**src/rtl/regfile_dump_reader.sv**
```systemverilog
// Walks an inclusive range of register-file indices and streams (index, value) pairs
// over a valid/ready port, keeping a wrap-around sum of every accepted value.
module regfile_dump_reader #(
   parameter int DATA_W = 32,
   parameter int ADDR_W = 5
) (
   input  logic              clk,
   input  logic              rst,
   input  logic              start,
   input  logic [ADDR_W-1:0] first_reg,
   input  logic [ADDR_W-1:0] last_reg,
   output logic [ADDR_W-1:0] rd_addr,
   input  logic [DATA_W-1:0] rd_data,
   output logic              out_valid,
   input  logic              out_ready,
   output logic [ADDR_W-1:0] out_index,
   output logic [DATA_W-1:0] out_data,
   output logic              busy,
   output logic              done,
   output logic              err,
   output logic [DATA_W-1:0] checksum
);

   typedef enum logic [1:0] {
      ST_IDLE = 2'd0,
      ST_READ = 2'd1,
      ST_HOLD = 2'd2,
      ST_FIN  = 2'd3
   } state_t;

   state_t            r_state, w_state_next;
   logic [ADDR_W-1:0] r_cur, w_cur_next;
   logic [ADDR_W-1:0] r_end, w_end_next;
   logic [ADDR_W-1:0] r_out_index, w_out_index_next;
   logic [DATA_W-1:0] r_out_data, w_out_data_next;
   logic [DATA_W-1:0] r_checksum, w_checksum_next;
   logic              r_out_valid, w_out_valid_next;
   logic              r_err, w_err_next;

   always_ff @(posedge clk) begin
      if (rst) begin
         r_state     <= ST_IDLE;
         r_cur       <= '0;
         r_end       <= '0;
         r_out_index <= '0;
         r_out_data  <= '0;
         r_checksum  <= '0;
         r_out_valid <= 1'b0;
         r_err       <= 1'b0;
      end else begin
         r_state     <= w_state_next;
         r_cur       <= w_cur_next;
         r_end       <= w_end_next;
         r_out_index <= w_out_index_next;
         r_out_data  <= w_out_data_next;
         r_checksum  <= w_checksum_next;
         r_out_valid <= w_out_valid_next;
         r_err       <= w_err_next;
      end
   end

   always_comb begin
      w_state_next     = r_state;
      w_cur_next       = r_cur;
      w_end_next       = r_end;
      w_out_index_next = r_out_index;
      w_out_data_next  = r_out_data;
      w_checksum_next  = r_checksum;
      w_out_valid_next = r_out_valid;
      w_err_next       = 1'b0;
      case (r_state)
         ST_IDLE: begin
            if (start) begin
               if (first_reg <= last_reg) begin
                  w_cur_next      = first_reg;
                  w_end_next      = last_reg;
                  w_checksum_next = '0;
                  w_state_next    = ST_READ;
               end else begin
                  w_err_next = 1'b1;
               end
            end
         end
         ST_READ: begin
            w_out_data_next  = rd_data;
            w_out_index_next = r_cur;
            w_out_valid_next = 1'b1;
            w_state_next     = ST_HOLD;
         end
         ST_HOLD: begin
            if (out_ready) begin
               w_checksum_next  = r_checksum + r_out_data;
               w_out_valid_next = 1'b0;
               // Stop on the last index rather than incrementing, so the top index never wraps.
               if (r_cur == r_end) begin
                  w_state_next = ST_FIN;
               end else begin
                  w_cur_next   = r_cur + 1'b1;
                  w_state_next = ST_READ;
               end
            end
         end
         ST_FIN: begin
            w_state_next = ST_IDLE;
         end
         default: begin
            w_state_next = ST_IDLE;
         end
      endcase
   end

   assign rd_addr   = r_cur;
   assign out_valid = r_out_valid;
   assign out_index = r_out_index;
   assign out_data  = r_out_data;
   assign checksum  = r_checksum;
   assign err       = r_err;
   assign busy      = (r_state != ST_IDLE);
   assign done      = (r_state == ST_FIN);

endmodule
```
**config.mk**
```make
export PLATFORM = ihp-sg13g2
export DESIGN_NAME = regfile_dump_reader
export DESIGN_NICKNAME = d
export VERILOG_FILES = /design/src/rtl/regfile_dump_reader.sv
export SDC_FILE = /design/constraint.sdc
export NUM_CORES = 1
export LEC_CHECK = 0
export ABC_CLOCK_PERIOD_IN_PS = 6700
export BUFFER_PORTS_ARGS = -buffer_cell sg13g2_buf_2
export CORE_ASPECT_RATIO = 0.5
export CORE_MARGIN = 25
export CORE_UTILIZATION = 61
export CTS_CLUSTER_SIZE = 8
export DETAILED_ROUTE_END_ITERATION = 7
export GPL_ROUTABILITY_DRIVEN = 0
export PLACE_DENSITY = 0.85
export SLEW_MARGIN = 25
export SYNTH_ARGS = -nofsm -noshare
export SYNTH_HDL_FRONTEND = slang
export SYNTH_SLANG_ARGS = --single-unit
```
**constraint.sdc**
```tcl
create_clock -name clk -period 6.7 [get_ports clk]
set_clock_uncertainty 0.1 [all_clocks]
set_input_delay 1.34 -clock clk [delete_from_list [all_inputs] [get_ports clk]]
set_output_delay 1.34 -clock clk [all_outputs]
set_load 0.01 [all_outputs]
```
==> results of run 1 <==
state kept, by name, summed over array words and instances, names as in the netlist:
name	count
r_state	2
out_index	5
r_end	5
out_valid	1
rd_addr	5
checksum	32
err	1
out_data	32
cell usage after synthesis (all sizes together) (5+ instances only):
master,number,share of area [%]
a21o,19,2.4
a21oi,80,7.2
a221oi,20,2.8
a22oi,25,2.7
and2,15,1.3
buf,58,5.8
dfrbpq,83,40
inv,40,2.1
nand2,121,8.6
nand2b,5,0.44
nand3,12,1.1
nand3b,6,0.75
nor2,83,5.9
nor2b,10,0.89
nor3,21,1.9
nor4,10,1.1
o21ai,77,6.8
or2,16,1.5
or4,5,0.71
xnor2,22,3.1
xor2,11,1.6
area by class of cell:
cell class | count | area, sq um | area share, %
timing repair buffer | 174 | 1490 | 11.9
multi-input combinational | 570 | 5330 | 42.6
clock inverter | 13 | 70.8 | 0.565
inverter | 40 | 218 | 1.74
sequential | 83 | 4070 | 32.5
clock buffer | 17 | 749 | 5.98
tie | 83 | 602 | 4.81
routing by layer:
layer	GRT usage, %	vias to the layer above
Metal2	24.8	2580
Metal5	0	-
Metal3	13.5	178
Metal1	-	2990
Metal4	0.149	8
cells by family after synthesis:
family	Yosys count	share of synthesized area (%)
xor gates and xnor gates	33	4.69
muxes	2	0.355
buffers and inverters	98	7.91
AOI/OAI and AO/OA	221	21.9
other	1	0.0711
DFF	83	39.8
and+or+nand+nor	314	25.3
final timing paths:
kind              cells after the start                       from                   endpoint  slack (ps)
setup reg to reg                     14   out_data[8]$_SDFFE_PP0P_  checksum[19]$_SDFFE_PP0P_        3930
setup / recovery                     14               first_reg[0]  checksum[18]$_SDFFE_PP0P_        3580
hold reg to reg                       2  out_index[4]$_SDFFE_PP0P_  out_index[4]$_SDFFE_PP0P_         200
hold / removal                        2  out_index[4]$_SDFFE_PP0P_  out_index[4]$_SDFFE_PP0P_         200
where the power goes:
group          internal (mW)  total [mW]  switching [mW]
Clock                  0.363       0.535           0.172
Sequential             0.696       0.712          0.0159
Combinational         0.0461       0.122          0.0756
worst min-delay path, cell delays in order, from the launching register on:
cell,delay (ps)
dfrbpq_1,170
nand2_1,40
a21oi_1,50
metrics by stage:
stage / area [sq um] / power [mW]
4_1_cts: 12500 / 1.37
3_3_place_gp: 11700 / 0.833
6_report: 12500 / 1.37
5_1_grt: 12500 / 1.41
2_1_floorplan: 10800 / 0.796
3_5_place_dp: 11700 / 0.838
==> impl_metrics.tcl, run 1 <==
set metrics [dict create \
    post-route-min-period_ps 3120 \
    utilization_pct 79.0 \
    path_max_fanout 8 \
    stdcell_count 980 \
    cp_top_family "compound AO/OA/AOI/OAI gates" \
    ys_seq_elements 83 \
    p_leak_nw 277 \
    wl_metal4_microns 924 \
    powerDensity_mw_per_mm2 109 \
    cts-resized-gates 0 \
    syn_area_sq_mm 0.0102 \
    cp_common_cell "nor2_1" \
    setup_tns_ps 0 \
    synth_warnings 1 \
    critical_path.slowest_cell "o21ai_1" \
    final-setup-viol-count 0 \
    final_common_cell "buf_2" \
    start_util_pct 64.4 \
    dpl_worst_slack_ps 3270 \
    final-max-slew-violation-count 0 \
    wl_metal2_microns 13000 \
    grt_pass1_wl_microns 36100 \
    vias 5756 \
    clk_latency_ps 300 \
    rsz0062_at_grt "no" \
    synth_cells 752 \
    hold_buffers 0 \
    fillers 713 \
    synth-seq-area-share_pct 39.8 \
    pin_count 124 \
    clk_pin_slew_ps 30 \
    ant_nets 0 \
    design.core.area_sq_mm 0.0159 \
    critPathBufInv 3 \
    final.period_utilization_pct 46.5 \
    die-height_microns 141 \
    drv_fanout 1 \
    track_usage_pct 9.26 \
    place_hpwl_microns 18400 \
    layout.nets 1015 \
    violations "fanout limit" \
    fin_ws_ps 3580 \
    grt-ovfl-total 0 \
    worst_pin_slew_ps 410 \
    die_area_sq_mm 0.0330 \
    placed_cells 950 \
    hold_viol_final 0 \
    finalWirelength_microns 23400 \
    drc_errors 0 \
    slowest_delay_ps 410 \
    end_kind "flip-flop" \
    worst-setup-path-type "input port to flip-flop" \
    antennaDiodeCount 0 \
    cp_cell_sequence "buf_2 -> nor2b_1 -> a221oi_1 -> a21oi_1 -> nor2_1 -> nor2_1 -> a221oi_1 -> a21oi_1 -> o21ai_1 -> buf_1 -> buf_1 -> o21ai_1 -> a22oi_1 -> nor2_1" \
    cts_root_buffer "buf_8" \
    routed_via_density 5.87 \
    dr.pass1.iters 5 \
    cp.required_ps 6780 \
    antenna_found_initial 0 \
    synth-main-ff-cell "dfrbpq_1" \
    peakVddDrop_uv 1630 \
    die_x_microns 233 \
    postCtsSetupBuffers 0 \
    status "finished, violations left" \
    io_buffers 123 \
    relSlewSlack_pct 83.6 \
    hold_class "flip-flop to flip-flop" \
    postSynthAreaPerCell_sq_um 13.6 \
    routed.top_layer "Metal5" \
    drv_cap 0 \
    fmax_ghz 0.321 \
    cp.arrival_ps 3200 \
    drive_gt1_share_pct 14.6 \
    critPathLaunchType "input port" \
    cts_inserted_buffers 17 \
    tap_cells 0 \
    drt_iter0_drc 593 \
    area_growth_pct 22.6 \
    layout_common_cells "buf_2, nand2_1, nor2_1, dfrbpq_1, tiehi" \
    grt_max_degree 17 \
    num_rows 23 \
    cts_tree "done" \
    cts.sinks 83 \
    clock_path_buffers 2 \
    htreeDepth 4 \
    wl_per_cell_microns 23.8 \
    hold_slack_ps 199 \
    grt_pass1_vias 5528 \
    wl_metal3_microns 9380 \
    synth_cell_types 32 \
]
Note: power is estimated with default switching activity, not from simulation.
==> run 2: changes to the inputs <==
Settings changed: ABC_AREA from default to 1, ABC_CLOCK_PERIOD_IN_PS 6700 to 2850, CORE_UTILIZATION 61 to 50, PLACE_DENSITY 0.85 to 0.75.
Clock period 6.7 ns to 2.85 ns, I/O delays scaled along.
==> impl_metrics.tcl, run 2 <==
set metrics [dict create \
    stdcell_count 953 \
    cp.arrival_ps 2820 \
    setup_tns_ps 0 \
    finalWirelength_microns 20200 \
    cp_top_family "simple AND/OR/NAND/NOR gates" \
    io_buffers 123 \
    final_common_cell "inv_1" \
    clk_latency_ps 290 \
    start_util_pct 52.4 \
    layout.nets 988 \
    synth_cell_types 27 \
    drc_errors 0 \
    num_rows 24 \
    drv_fanout 1 \
    holdPathEnd "r_end[4]$_SDFFE_PP0P_" \
    path_max_fanout 4 \
    drv_cap 0 \
    antennaDiodeCount 0 \
    synth_comb_area_leader "simple AND/OR/NAND/NOR gates" \
    hold_viol_final 0 \
    pin_count 124 \
    relSlewSlack_pct 89.4 \
    power_switching_uw 644 \
    r2r-start "out_data[0]$_SDFFE_PP0P_" \
    swShare_pct 19.6 \
    muxShareOfSynthArea_pct 0 \
    cts.sinks 83 \
    synth_compound_area_share_pct 19.5 \
    post-route-min-period_ps 2750 \
    cts_inserted_buffers 17 \
    slowest_delay_ps 200 \
    reg2reg_depth 34 \
    cp_common_cell "nand2_2" \
    critPathBufInv 0 \
    cts_root_buffer "buf_8" \
    ant_nets 0 \
    synth_top_area_cell "dfrbpq_1" \
    ys_seq_elements 83 \
    vias 5021 \
    grt_pass1_wl_microns 31100 \
    dr.pass1.iters 4 \
    die-height_microns 145 \
    worst_pin_slew_ps 266 \
    synth-main-ff-cell "dfrbpq_1" \
    min_from "r_end[4]$_SDFFE_PP0P_" \
    final-setup-viol-count 0 \
    critical_path.slowest_cell "dfrbpq_2" \
    routed_via_density 5.27 \
    wl_per_cell_microns 21.2 \
    fillers 899 \
    htreeDepth 4 \
    status "finished, violations left" \
    powerDensity_mw_per_mm2 281 \
    ys_top_cells_by_count "inv_1, a21oi_1, nand2_1, dfrbpq_1, o21ai_1" \
    hold_depth 2 \
    tap_cells 0 \
    pwr-share-clk_pct 38.1 \
    cts_tree "done" \
    end_kind "flip-flop" \
    layout_common_cells "inv_1, buf_2, a21oi_1, nand2_1, tiehi" \
    drive_gt1_share_pct 18.6 \
    p_leak_nw 398 \
    violations "fanout limit" \
    power_frac_comb_pct 9.7 \
    dpl_worst_slack_ps 103 \
    rrSetupSlack_ps 100 \
    yosysMostFrequentCell "inv_1" \
    total_power_mw 3.29 \
    die_x_microns 239 \
    design.core.area_sq_mm 0.0171 \
    peakVddDrop_uv 7050 \
    area_growth_pct 30.9 \
    synth_xor_area_share_pct 2.11 \
    rsz0062_at_grt "yes" \
    cp.required_ps 2920 \
    grt_max_degree 17 \
    synthSimpleGateAreaFrac_pct 23.4 \
    fin_ws_ps 97.5 \
    hold_slack_ps 212 \
    synth_cells 688 \
    place_hpwl_microns 16100 \
    clk_pin_slew_ps 30 \
    critPathLaunchType "flip-flop" \
    regToRegEndpoint "checksum[31]$_SDFFE_PP0P_" \
    grt-ovfl-total 0 \
    sequentialPowerShare_pct 52.2 \
    internal_power_mw 2.65 \
    placed_cells 901 \
    fmax_ghz 0.363 \
    synth_top_area_share_pct 45.4 \
    die_area_sq_mm 0.0346 \
    synth_warnings 1 \
    worst-setup-path-type "flip-flop to flip-flop" \
    synth_area_leaders "dfrbpq_1, a21oi_1, nand2_1" \
    clock_path_buffers 2 \
    grt_pass1_vias 4785 \
    antenna_found_initial 0 \
    final-max-slew-violation-count 0 \
    postSynthAreaPerCell_sq_um 13.0 \
    hold_class "flip-flop to flip-flop" \
    hold_buffers 0 \
    cp-startpoint "out_data[0]$_SDFFE_PP0P_" \
    synth-seq-area-share_pct 45.4 \
    track_usage_pct 7.53 \
    drt_iter0_drc 313 \
    syn_area_sq_mm 0.00896 \
    final.period_utilization_pct 96.6 \
]
[run 2: cell types whose count changed in the layout (fill, tap and decap cells not counted), sizes merged, moves of 8 or more]
cell	previous run	this run
nor3	21	6
or2	16	0
nor2	83	64
o21ai	77	69
inv	53	135
a22oi	25	3
nand3	12	35
a21oi	80	114
a221oi	20	2
and2	15	4
nor4	10	2
a21o	19	1
xnor2	22	9
[run 2: layout make-up]
cell class,count,area [sq um],share of cell area (%)
flip-flops and latches,83,4080,34.7
multi-input cells,457,4050,34.5
repair buffers,178,1520,12.9
clock buffers,17,749,6.39
inverters,122,664,5.66
tie cells,83,602,5.14
clock inverters,13,70.8,0.603
[run 2: tightest hold or removal path, cell delays in order (launching register included)]
cell	delay [ps]
dfrbpq_1	170
inv_1	50
a21oi_1	60
[run 2: per-layer routing]
metal	wire length, microns	track usage (%)
Metal2	11800	20.3
Metal5	0	0
Metal3	7890	10.8
Metal4	440	0.0497
[run 2: cells by family (layout without fill, tap and decap cells)]
logic type / count (synthesis) / after routing
other cells: 1 / 83
compound gates: 189 / 189
buf+inv: 147 / 330
simple gates: 255 / 255
flops: 83 / 83
xor+xnor: 13 / 13
[run 2: power by group through the flow]
| stage | clock network, mW | logic, mW | registers (mW) |
|---|---|---|---|
| after floorplan | 0 | 0.175 | 1.73 |
| after global placement | 0 | 0.307 | 1.73 |
| after detailed placement | 0 | 0.312 | 1.73 |
| after CTS | 1.27 | 0.315 | 1.72 |
| after global routing | 1.32 | 0.364 | 1.72 |
| final | 1.25 | 0.321 | 1.72 |
[run 2: per-stage QoR]
stage	utilization (%)	area, sq um
4_1_cts	67.4	11500
2_1_floorplan	-	9550
6_report	68.5	11700
3_5_place_dp	62.6	10700
5_1_grt	68.5	11700
3_3_place_gp	62.6	10700
[run 2: timing repair]
| action | CTS | global route |
|---|---|---|
| setup buffers | 0 | 22 |
| resized for setup | 0 | 10 |
| endpoints found under the setup margin | 0 | 6 |
[run 2: how the worst max path moves through the flow]
stage / end / depth (start not counted)
global placement: checksum[31]$_SDFFE_PP0P_ / 34
finish: checksum[31]$_SDFFE_PP0P_ / 34
floorplan: checksum[31]$_SDFFE_PP0P_ / 34
global route: checksum[31]$_SDFFE_PP0P_ / 34
CTS: checksum[31]$_SDFFE_PP0P_ / 34
detailed placement: checksum[21]$_SDFFE_PP0P_ / 24
